## src/rtl/uart_pkg.sv

```systemverilog
// Shared definitions for the buffered UART transmitter: parity modes, serializer
// states and the frame-length helper.
package uart_pkg;

  localparam int PAR_NONE = 0;
  localparam int PAR_ODD  = 1;
  localparam int PAR_EVEN = 2;

  typedef enum logic [2:0] {IDLE, START, DATA, PAR, STOP} tx_state_t;

  // Clocks from one start edge to the next when frames run back to back.
  function automatic int frame_clocks(input int period, input int parity, input int stop_bits);
    return period * (10 + ((parity != PAR_NONE) ? 1 : 0) + (stop_bits - 1));
  endfunction

endpackage

```

## src/rtl/sync_fifo.sv

```systemverilog
// Single-clock FIFO with registered occupancy count; head word is visible
// combinationally on pop_data while the FIFO is non-empty.
module sync_fifo #(
  parameter int WIDTH = 8,
  parameter int DEPTH = 4
) (
  input  logic                   clk,
  input  logic                   rst,
  input  logic                   push,
  input  logic [WIDTH-1:0]       push_data,
  input  logic                   pop,
  output logic [WIDTH-1:0]       pop_data,
  output logic [$clog2(DEPTH):0] count,
  output logic                   full,
  output logic                   empty
);

  localparam int AW = $clog2(DEPTH);
  localparam int CW = AW + 1;

  logic [WIDTH-1:0] mem [DEPTH];
  logic [AW-1:0]    wr_ptr;
  logic [AW-1:0]    rd_ptr;

  assign pop_data = mem[rd_ptr];
  assign full     = (count == CW'(DEPTH));
  assign empty    = (count == '0);

  // Pointers wrap naturally because DEPTH is a power of two.
  always_ff @(posedge clk) begin
    if (rst) begin
      wr_ptr <= '0;
      rd_ptr <= '0;
      count  <= '0;
    end else begin
      if (push) wr_ptr <= wr_ptr + AW'(1);
      if (pop)  rd_ptr <= rd_ptr + AW'(1);
      if (push && !pop)      count <= count + CW'(1);
      else if (pop && !push) count <= count - CW'(1);
    end
  end

  always_ff @(posedge clk) begin
    if (push) mem[wr_ptr] <= push_data;
  end

endmodule

```

## src/rtl/uart_tx_buffered.sv

```systemverilog
// Buffered 8-bit UART transmitter: FIFO-fed serializer producing
// start, 8 data bits LSB first, optional parity and 1 or 2 stop bits.
module uart_tx_buffered
  import uart_pkg::*;
#(
  parameter int PERIOD    = 10,
  parameter int DEPTH     = 4,
  parameter int PARITY    = 0,
  parameter int STOP_BITS = 1
) (
  input  logic                   clk,
  input  logic                   rst,
  input  logic [7:0]             in_data,
  input  logic                   in_valid,
  output logic                   in_ready,
  output logic                   tx,
  output logic                   busy,
  output logic [$clog2(DEPTH):0] fifo_count
);

  localparam int               CNT_W     = $clog2(PERIOD) + 1;
  localparam logic [CNT_W-1:0] CNT_LAST  = CNT_W'(PERIOD - 1);
  localparam logic [3:0]       STOP_LAST = 4'(STOP_BITS - 1);

  tx_state_t        state, state_n;
  logic [CNT_W-1:0] cnt, cnt_n;
  logic [3:0]       bit_idx, bit_n;
  logic [7:0]       shift_r, shift_n;
  logic             par_r, par_n;
  logic             tx_n;
  logic             push, pop, bit_end;
  logic             fifo_full, fifo_empty;
  logic [7:0]       fifo_head;

  function automatic logic parity_of(input logic [7:0] d);
    return (PARITY == PAR_ODD) ? ~(^d) : (^d);
  endfunction

  assign in_ready = ~fifo_full;
  assign push     = in_valid & in_ready;
  assign busy     = (state != IDLE);
  assign bit_end  = (cnt == CNT_LAST);

  sync_fifo #(
    .WIDTH (8),
    .DEPTH (DEPTH)
  ) u_fifo (
    .clk       (clk),
    .rst       (rst),
    .push      (push),
    .push_data (in_data),
    .pop       (pop),
    .pop_data  (fifo_head),
    .count     (fifo_count),
    .full      (fifo_full),
    .empty     (fifo_empty)
  );

  // Control state; tx is registered so the line lags the state by one clock.
  always_ff @(posedge clk) begin
    if (rst) begin
      state   <= IDLE;
      cnt     <= '0;
      bit_idx <= '0;
      tx      <= 1'b1;
    end else begin
      state   <= state_n;
      cnt     <= cnt_n;
      bit_idx <= bit_n;
      tx      <= tx_n;
    end
  end

  always_ff @(posedge clk) begin
    shift_r <= shift_n;
    par_r   <= par_n;
  end

  always_comb begin
    state_n = state;
    cnt_n   = cnt;
    bit_n   = bit_idx;
    shift_n = shift_r;
    par_n   = par_r;
    pop     = 1'b0;
    tx_n    = 1'b1;
    case (state)
      IDLE: begin
        if (!fifo_empty) begin
          pop     = 1'b1;
          state_n = START;
          cnt_n   = '0;
          bit_n   = '0;
        end
      end
      START: begin
        tx_n = 1'b0;
        if (bit_end) begin
          cnt_n   = '0;
          bit_n   = '0;
          state_n = DATA;
        end else begin
          cnt_n = cnt + CNT_W'(1);
        end
      end
      DATA: begin
        tx_n = shift_r[0];
        if (bit_end) begin
          cnt_n   = '0;
          shift_n = shift_r >> 1;
          if (bit_idx == 4'd7) begin
            bit_n   = '0;
            state_n = (PARITY != PAR_NONE) ? PAR : STOP;
          end else begin
            bit_n = bit_idx + 4'd1;
          end
        end else begin
          cnt_n = cnt + CNT_W'(1);
        end
      end
      PAR: begin
        tx_n = par_r;
        if (bit_end) begin
          cnt_n   = '0;
          bit_n   = '0;
          state_n = STOP;
        end else begin
          cnt_n = cnt + CNT_W'(1);
        end
      end
      STOP: begin
        if (bit_end) begin
          cnt_n = '0;
          if (bit_idx == STOP_LAST) begin
            bit_n = '0;
            // Chain straight into the next start bit when more bytes wait.
            if (!fifo_empty) begin
              pop     = 1'b1;
              state_n = START;
            end else begin
              state_n = IDLE;
            end
          end else begin
            bit_n = bit_idx + 4'd1;
          end
        end else begin
          cnt_n = cnt + CNT_W'(1);
        end
      end
      default: state_n = IDLE;
    endcase
    if (pop) begin
      shift_n = fifo_head;
      par_n   = parity_of(fifo_head);
    end
  end

endmodule

```

## config.mk

```make
export PLATFORM = asap7
export DESIGN_NAME = uart_tx_buffered
export DESIGN_NICKNAME = d
export VERILOG_FILES = /design/src/rtl/uart_pkg.sv /design/src/rtl/sync_fifo.sv /design/src/rtl/uart_tx_buffered.sv
export SDC_FILE = /design/constraint.sdc
export NUM_CORES = 1
export LEC_CHECK = 0
export ABC_AREA = 0
export BUFFER_PORTS_ARGS = -buffer_cell BUFx3_ASAP7_75t_R
export CAP_MARGIN = 20
export CORE_AREA = 1 1 10.9 11.1
export CORNER = WC
export CTS_CLUSTER_SIZE = 20
export DETAILED_ROUTE_END_ITERATION = 8
export DIE_AREA = 0 0 11.9 12.1
export PLACE_DENSITY = 0.74
export RECOVER_POWER = 50
export SYNTH_ARGS = -nofsm -noshare
export SYNTH_HDL_FRONTEND = slang
export SYNTH_HIERARCHICAL = 1
export SYNTH_MINIMUM_KEEP_SIZE = 0
export SYNTH_SLANG_ARGS = --single-unit
```

## constraint.sdc

```tcl
# times in ps, capacitances in fF
create_clock -name clk -period 482 [get_ports clk]
set_clock_uncertainty 15 [all_clocks]
set_input_delay 72.3 -clock clk [delete_from_list [all_inputs] [get_ports clk]]
set_output_delay 72.3 -clock clk [all_outputs]
set_load 5 [all_outputs]
```

==> results of run 1 <==
-- cell usage after synthesis, types with 3 or more instances --
| library cell | count | area (µm²) |
|---|---|---|
| INVx1_ASAP7_75t_R | 44 | 1.92 |
| AND5x1_ASAP7_75t_R | 5 | 0.583 |
| AND4x1_ASAP7_75t_R | 5 | 0.510 |
| AND2x2_ASAP7_75t_R | 8 | 0.700 |
| NAND2x1_ASAP7_75t_R | 15 | 1.31 |
| BUFx2_ASAP7_75t_R | 5 | 0.365 |
| NOR2x1_ASAP7_75t_R | 46 | 4.02 |
| OAI21x1_ASAP7_75t_R | 5 | 0.583 |
| INVx2_ASAP7_75t_R | 4 | 0.233 |
| OR3x1_ASAP7_75t_R | 7 | 0.612 |
| XNOR2x2_ASAP7_75t_R | 13 | 2.08 |
| AND3x1_ASAP7_75t_R | 18 | 1.57 |
| BUFx6f_ASAP7_75t_R | 6 | 0.875 |
| AO21x1_ASAP7_75t_R | 51 | 4.46 |
| AO21x2_ASAP7_75t_R | 11 | 1.12 |
| DFFHQNx1_ASAP7_75t_R | 63 | 18.4 |
| OR4x1_ASAP7_75t_R | 5 | 0.510 |
| OA21x2_ASAP7_75t_R | 6 | 0.612 |
| AO22x1_ASAP7_75t_R | 3 | 0.394 |
| BUFx12f_ASAP7_75t_R | 5 | 1.31 |
| AOI21x1_ASAP7_75t_R | 4 | 0.467 |
| OA211x2_ASAP7_75t_R | 13 | 1.52 |
| AOI211x1_ASAP7_75t_R | 3 | 0.525 |
-- area by class of cell --
| cell class | count | area [µm²] |
|---|---|---|
| Clock inverter | 3 | 0.248 |
| Tap cell | 74 | 2.16 |
| Clock buffer | 13 | 1.57 |
| Multi-Input combinational cell | 233 | 23.9 |
| Sequential cell | 63 | 18.4 |
| Fill cell | 523 | 46.0 |
| Inverter | 49 | 2.35 |
| Timing Repair Buffer | 45 | 3.57 |
-- kinds of logic after synthesis --
group,Yosys count
simple gates,118
xor+xnor,14
flops,63
compound gates,101
buf+inv,69
-- path summary, 6_finish.rpt --
check	slack, ps	endpoint	start	depth (start not counted)
setup / recovery	15	par_r$_DFFE_PP_	flop	8
hold / removal	13	u_fifo/mem[2][4]$_DFFE_PP_	in_data[4]	3
setup reg to reg	15	par_r$_DFFE_PP_	flop	8
hold reg to reg	80	flop	u_fifo/rd_ptr[1]$_SDFFE_PP0P_	2
-- critical path, stage by stage, from the launching register on --
cell and delay (ps):
DFFHQNx2_ASAP7_75t_R 96, BUFx5_ASAP7_75t_R 53, NAND2x1_ASAP7_75t_R 17, OA211x2_ASAP7_75t_R 53, AO21x1_ASAP7_75t_R 41, XNOR2x2_ASAP7_75t_R 47, XNOR2x2_ASAP7_75t_R 53, XNOR2x2_ASAP7_75t_R 43
OA21x2_ASAP7_75t_R 29
-- metal layers --
layer | vias up | wire length [µm] | GRT usage (%)
M5 | 0 | 20 | 2.08
M4 | 18 | 37 | 2.31
M2 | 1618 | 295 | 14.0
M6 | 0 | 0 | 0
M1 | 1295 | - | -
M3 | 98 | 361 | 13.3
M7 | - | 0 | 0
-- power by group --
group	total, mW	switching, mW	internal [mW]
logic	0.329	0.142	0.187
registers	0.252	0.0361	0.216
clock network	0.0938	0.0452	0.0485
-- through the flow --
stage	power, mW	cell area [µm²]	hold WS (ps)	setup TNS, ps
after floorplan	0.568	47.5	67.5	-1.79
after global placement	0.585	49.7	84.3	0
after detailed placement	0.588	49.7	83.3	0
after CTS	0.679	52.2	1.18	0
after global routing	0.700	52.2	3.08	0
final	0.674	52.2	13.3	0
-- registers in the layout (all words and copies together), names as in the netlist, 2 cells and up, named ones only --
signal / flops
u_fifo/rd_ptr: 2
u_fifo/mem: 32
cnt: 5
state: 3
bit_idx: 4
u_fifo/count: 3
u_fifo/wr_ptr: 2
shift_r: 8
-- cells in the final DEF, fill, tap and decap left out, drive strengths merged, types with 2 or more instances in the layout --
cell type / instances
AND5: 5
OR3: 7
NOR2: 47
DFFHQN: 63
AND4: 5
AO33: 2
XNOR2: 13
OAI21: 5
INV: 52
OR4: 5
AO221: 2
AND2: 10
OA21: 6
OA211: 13
NAND2: 16
AO22: 3
AOI21: 4
AO21: 62
NOR3: 2
BUF: 58
AOI211: 3
AND3: 18
OR2: 2
-- repair_timing --
item	CTS	global route
endpoints found under the hold margin	35	2
hold buffers	9	1
setup endpoints to repair	0	0
setup buffers	0	0
==> flow_summary.ini, run 1 <==
[outcome]
run_status = completed

[clocking]
clock-root-buffer = BUFx2_ASAP7_75t_R
htree_num_levels = 3
tritoncts = built
tritoncts.num_buffers = 9
clock_latency_ps = 96
cts_repair_resize_count = 0
clock_tree.buffer_depth = 2
clock_sink_count = 63
path_clk_slew_ps = 56

[placement]
dpl.cell_count = 454
pre_cts_ws_ps = 23.7
routability_congestion = 0.519
io_buffer_count = 16
hpwlAfterDp_um = 520

[yosys]
main_combinational_cell_family_by_area_after_synthesis = simple AND/OR/NAND/NOR gates
synthCells = 365
synth-xor-area-share_pct = 4.74
synth_compound_area_share_pct = 22.1
synth_nets = 376
synth_seq_area_share_pct = 38.8
synth_adder_area_share_pct = 0
synth-simple-area-share_pct = 23.4
synth_unique_cells = 37
synth_area_um2 = 47.3
dominantRegCellSynth = DFFHQNx1_ASAP7_75t_R
yosys_warnings = 33
async_flop_share_pct = 0
ys_seq_elements = 63
avgSynthCellArea_um2 = 0.130

[worst_setup_path]
worst_setup_path_start_kind = flop
worst-endpoint-arrival_ps = 525
crit_fanout = 15
critical_path_class = flop to flop
critPathRequiredTime_ps = 540
worst_setup_path_end_kind = flop

[die]
floorplan.initialDensity_pct = 48.2
io-pin-count = 17
floorplan.rows = 37
core_area_um2 = 98.2
die_x_um = 11.9
die_area_um2 = 144
die_y_um = 12.1

[timing]
grt_setup_unrepaired = no
timing_max_transition_violations_final = 0
max-slew-margin-rel_pct = 63.6
final.period_utilization_pct = 97.0
final-hold-violation-count = 0
max_slew.worst_pin.slew_ps = 116
min_tclk_post_route_ps = 467
timing.final.setup_violations = 0
final.setup.worst_slack_ps = 14.5
fmaxAchievable_mhz = 2140

[grt]
grt_pass1_wl_mm = 1.23
grt.overflow.total = 0
vias_in_the_first_global_route = 2884
grt.total_usage_pct = 6.49
grt_start_max_net_pins = 18

[routing]
drt.antenna.violating_nets = 0
totalWireLength_um = 715
initialDrtViolationCount = 50
drt-wirelength-per-cell_um = 1.49
vias_per_cell = 6.31
detailroute.via_count = 3029
drcViolationCount = 0
firstDrtPassIters = 3

[layout]
drive_above_1_share_pct = 32.3
stdcell_count = 480
layout-area-overhead-vs-synth_pct = 10.2
antenna-diode-count = 0
layout.core_utilization_pct = 53.1
layout.nets = 412

[worst_hold_path]
type_of_the_tightest_min_delay_check = input port to flop

[power_and_ir_drop]
power_density_mw_per_mm2 = 12900
power.ir.vdd_worst_mv = 3.36
power_leakage_nw = 610

[job]
maxCapViolCount = 0
Note: power is estimated with default switching activity, not from simulation.
==> run 2, diff against run 1 <==
==> constraint.sdc (replaced) <==
# times in ps, capacitances in fF
create_clock -name clk -period 482 [get_ports clk]
set_clock_uncertainty 15 [all_clocks]
set_input_delay 24.1 -clock clk [delete_from_list [all_inputs] [get_ports clk]]
set_output_delay 24.1 -clock clk [all_outputs]
set_load 5 [all_outputs]
==> flow_summary.ini, run 2 (synthesis results as in run 1) <==
[timing]
timing.final.setup_violations = 0
final.period_utilization_pct = 97.1
max-slew-margin-rel_pct = 62.5
max_slew.worst_pin.slew_ps = 120
grt_setup_unrepaired = no
final-hold-violation-count = 0
min_tclk_post_route_ps = 468
final.setup.worst_slack_ps = 13.8
fmaxAchievable_mhz = 2140
timing_max_transition_violations_final = 0

[layout]
stdcell_count = 506
postLayoutCellArea_um2 = 54.0
largest_register = u_fifo/mem
layout-area-overhead-vs-synth_pct = 14.1
drive_above_1_share_pct = 36.1
largest_register_ffs = 32
layout_common_cells = BUFx2_ASAP7_75t_R (66), DFFHQNx1_ASAP7_75t_R (62), AO21x1_ASAP7_75t_R (51)
layout.nets = 438
registers_with_the_most_flip_flops = u_fifo/mem: 32 flops, shift_r: 8 flops, cnt: 5 flops
layout_commonest_cell = BUFx2_ASAP7_75t_R
layout.core_utilization_pct = 55.0
antenna-diode-count = 0

[worst_setup_path]
crit_fanout = 15
worst_setup_path_start_kind = flop
worst-endpoint-arrival_ps = 526
critPathRequiredTime_ps = 540
critical_path_class = flop to flop
reg2reg_setup_slack_ps = 14
worst_setup_path_end_kind = flop

[power_and_ir_drop]
finalPower_mw = 0.687
power_leakage_nw = 636
power_density_mw_per_mm2 = 12700
power.ir.vdd_worst_mv = 3.33

[routing]
vias_per_cell = 6.27
initialDrtViolationCount = 51
drt-wirelength-per-cell_um = 1.46
drt.antenna.violating_nets = 0
totalWireLength_um = 740
drcViolationCount = 0
firstDrtPassIters = 4
detailroute.via_count = 3173

[placement]
postPlaceCellArea_um2 = 49.7
hpwlAfterDp_um = 520
dpl.cell_count = 454
pre_cts_ws_ps = 23.7
io_buffer_count = 16
routability_congestion = 0.519

[die]
floorplan.rows = 37
die_x_um = 11.9
floorplan.initialDensity_pct = 48.2
io-pin-count = 17
die_area_um2 = 144
die_y_um = 12.1
core_area_um2 = 98.2

[clocking]
clock_latency_ps = 96
clock_sink_count = 63
tritoncts.num_buffers = 9
clock-root-buffer = BUFx2_ASAP7_75t_R
post-cts-setup-buffer-count = 0
clock_tree.buffer_depth = 2
tritoncts = built
path_clk_slew_ps = 52
htree_num_levels = 3

[grt]
grt.total_usage_pct = 6.66
vias_in_the_first_global_route = 3017
grt_start_max_net_pins = 18
grt.overflow.total = 0
grt_pass1_wl_mm = 1.27

[worst_hold_path]
type_of_the_tightest_min_delay_check = input port to flop

[job]
maxCapViolCount = 0

[outcome]
run_status = completed
run 2: changes by cell type in the layout (fill, tap and decap cells not counted):
cell,delta
NAND2x1_ASAP7_75t_R,+1
BUFx3_ASAP7_75t_R,+1
NAND2x2_ASAP7_75t_R,-1
BUFx2_ASAP7_75t_R,+25
run 2: worst paths after layout:
| check | startpoint | to | depth (start not counted) |
|---|---|---|---|
| worst min-delay path | rst | state[1]$_SDFFE_PP0P_ | 5 |
| worst max register to register | flop | par_r$_DFFE_PP_ | 8 |
| worst min register to register | u_fifo/rd_ptr[1]$_SDFFE_PP0P_ | flop | 2 |
| worst max-delay path | flop | par_r$_DFFE_PP_ | 8 |
run 2: cell type report:
class | count | area [µm²]
repair buffers | 71 | 5.48
clock inverters | 3 | 0.248
flip-flops and latches | 63 | 18.4
fillers | 501 | 44.2
clock buffers | 13 | 1.57
well taps | 74 | 2.16
multi-input cells | 233 | 23.8
inverters | 49 | 2.35
run 2: report_power, final:
group / leakage, nW / switching (mW) / internal (mW) / total [mW]
Sequential: 185 / 0.0361 / 0.216 / 0.252
Clock: 31.7 / 0.0454 / 0.0485 / 0.0939
Combinational: 420 / 0.145 / 0.196 / 0.341
Total: 636 / 0.226 / 0.460 / 0.687
run 2: metal layers:
| metal | up-vias | wire length, µm | track usage, % |
|---|---|---|---|
| M1 | 1347 | - | - |
| M2 | 1698 | 302 | 14.2 |
| M3 | 108 | 378 | 13.8 |
| M4 | 20 | 41 | 2.33 |
| M5 | 0 | 17 | 2.02 |
| M6 | 0 | 0 | 0 |
| M7 | - | 0 | 0 |
run 2: critical path, cell delays in order, from the launching register on:
cell and delay, ps:
DFFHQNx2_ASAP7_75t_R 96, BUFx5_ASAP7_75t_R 53, NAND2x1_ASAP7_75t_R 17, OA211x2_ASAP7_75t_R 53
AO21x1_ASAP7_75t_R 41, XNOR2x2_ASAP7_75t_R 47, XNOR2x2_ASAP7_75t_R 53, XNOR2x2_ASAP7_75t_R 43
OA21x2_ASAP7_75t_R 29
run 2: per-stage QoR:
step	TNS, ps	hold slack, ps
2_1_floorplan	-1.79	19.3
3_3_place_gp	0	42.7
3_5_place_dp	0	43.8
4_1_cts	0	1.26
5_1_grt	0	3.95
6_report	0	12.2
run 2: what timing repair did:
action | 4_1_cts | 5_1_grt
resized for setup | 0 | 0
hold buffers | 35 | 1
endpoints found under the hold margin | 48 | 3
setup endpoints to repair | 0 | 0
==> run 3, diff against run 2 <==
MAX_ROUTING_LAYER = M5   (was not set)
==> flow_summary.ini, run 3 (synthesis results as in run 1) <==
[outcome]
run_status = completed

[clocking]
tritoncts = built
path_clk_slew_ps = 58
post-cts-setup-buffer-count = 0
clock-root-buffer = BUFx2_ASAP7_75t_R
tritoncts.num_buffers = 9
clock_latency_ps = 98
clock_tree.buffer_depth = 2
hold_buffers = 36
clock_sink_count = 63
cts_repair_resize_count = 0
htree_num_levels = 3

[layout]
largest_register_ffs = 32
layout-area-overhead-vs-synth_pct = 13.9
layout_commonest_cell = BUFx2_ASAP7_75t_R
registers_with_the_most_flip_flops = u_fifo/mem: 32 flops, shift_r: 8 flops, cnt: 5 flops
largest_register = u_fifo/mem
stdcell_count = 507
layout.nets = 439
drive_above_1_share_pct = 36.3
antenna-diode-count = 0
layout_common_cells = BUFx2_ASAP7_75t_R (65), DFFHQNx1_ASAP7_75t_R (62), AO21x1_ASAP7_75t_R (51)

[worst_setup_path]
critPathRequiredTime_ps = 544
crit_fanout = 15
critical_path_class = flop to flop
worst-endpoint-arrival_ps = 530
worst_setup_path_end_kind = flop
worst_setup_path_start_kind = flop

[placement]
hpwlAfterDp_um = 515
io_buffer_count = 16
dpl.cell_count = 455
routability_congestion = 0.558

[power_and_ir_drop]
finalPower_mw = 0.678
power_leakage_nw = 632
power.ir.vdd_worst_mv = 3.53
power_density_mw_per_mm2 = 12600

[routing]
vias_per_cell = 6.20
firstDrtPassIters = 3
routedLengthm2_um = 297
drt.antenna.violating_nets = 0
detailroute.wirelength.m4_um = 44
routed-wl-m3_um = 376
detailroute.via_count = 3141
initialDrtViolationCount = 141
drt-wirelength-per-cell_um = 1.46
top_routing_layer_used = M5
totalWireLength_um = 739
drcViolationCount = 0

[grt]
vias_in_the_first_global_route = 3045
grt_start_max_net_pins = 18
grt.overflow.total = 0
grt.total_usage_pct = 8.89
grt_pass1_wl_mm = 1.28

[timing]
timing.final.setup_violations = 0
max-slew-margin-rel_pct = 63.8
final.period_utilization_pct = 97.0
timing_max_transition_violations_final = 0
grt_setup_unrepaired = no
fmaxAchievable_mhz = 2140
min_tclk_post_route_ps = 468
max_slew.worst_pin.slew_ps = 116
final-hold-violation-count = 0

[die]
die_x_um = 11.9
die_area_um2 = 144
io-pin-count = 17
core_area_um2 = 98.2
floorplan.initialDensity_pct = 48.2
die_y_um = 12.1
floorplan.rows = 37

[worst_hold_path]
type_of_the_tightest_min_delay_check = input port to flop

[job]
maxCapViolCount = 0
-- run 3: changes by cell type in the layout (fill, tap and decap cells not counted) --
| cell | change |
|---|---|
| BUFx3_ASAP7_75t_R | +1 |
| BUFx10_ASAP7_75t_R | -2 |
| INVx3_ASAP7_75t_R | +2 |
| NAND2x1_ASAP7_75t_R | -1 |
| INVx5_ASAP7_75t_R | +1 |
| INVx2_ASAP7_75t_R | -1 |
| INVx1_ASAP7_75t_R | +1 |
| BUFx2_ASAP7_75t_R | -1 |
| NAND2x2_ASAP7_75t_R | +1 |
-- run 3: power by group --
| part | switching (mW) | total (mW) | internal (mW) |
|---|---|---|---|
| combinational | 0.144 | 0.341 | 0.196 |
| sequential | 0.0360 | 0.252 | 0.216 |
| clock | 0.0493 | 0.0854 | 0.0361 |
-- run 3: routing by layer --
layer  global-route usage [%]  vias to the layer above
M7                          -                        -
M6                          -                        0
M5                       2.33                        0
M4                       2.53                       22
M3                       13.7                      109
M2                       14.7                     1661
M1                          -                     1349
-- run 3: final cells by class --
class / instances / area (µm²)
Sequential cell: 63 / 18.4
Tap cell: 74 / 2.16
Clock buffer: 10 / 1.09
Timing Repair Buffer: 72 / 5.57
Fill cell: 498 / 44.3
Inverter: 49 / 2.33
Clock inverter: 6 / 0.496
Multi-Input combinational cell: 233 / 23.9
-- run 3: worst paths after layout --
| check | depth (start not counted) | slack [ps] | end | startpoint |
|---|---|---|---|---|
| setup / recovery | 8 | 14 | par_r$_DFFE_PP_ | flop |
| hold / removal | 5 | 4 | state[1]$_SDFFE_PP0P_ | rst |
| setup reg to reg | 8 | 14 | par_r$_DFFE_PP_ | flop |
| hold reg to reg | 2 | 81 | flop | u_fifo/rd_ptr[1]$_SDFFE_PP0P_ |
-- run 3: worst max-delay path, stage by stage, from the launching register on --
cell and delay, ps:
DFFHQNx2_ASAP7_75t_R 97, BUFx5_ASAP7_75t_R 53, NAND2x1_ASAP7_75t_R 16, OA211x2_ASAP7_75t_R 53, AO21x1_ASAP7_75t_R 40, XNOR2x2_ASAP7_75t_R 47, XNOR2x2_ASAP7_75t_R 52, XNOR2x2_ASAP7_75t_R 42
OA21x2_ASAP7_75t_R 29
-- run 3: metrics by stage --
step,instance area (µm²),TNS (ps),utilization [%],hold slack [ps],worst slack (ps)
3_3_place_gp,49.8,0,50.7,42.8,27.9
5_1_grt,53.9,0,54.9,0.650,4.90
2_1_floorplan,47.5,-1.79,-,19.3,-1.79
4_1_cts,54.0,0,55.0,1.82,14.0
6_report,53.9,0,54.9,4.20,14.2
3_5_place_dp,49.8,0,50.7,43.7,23.7
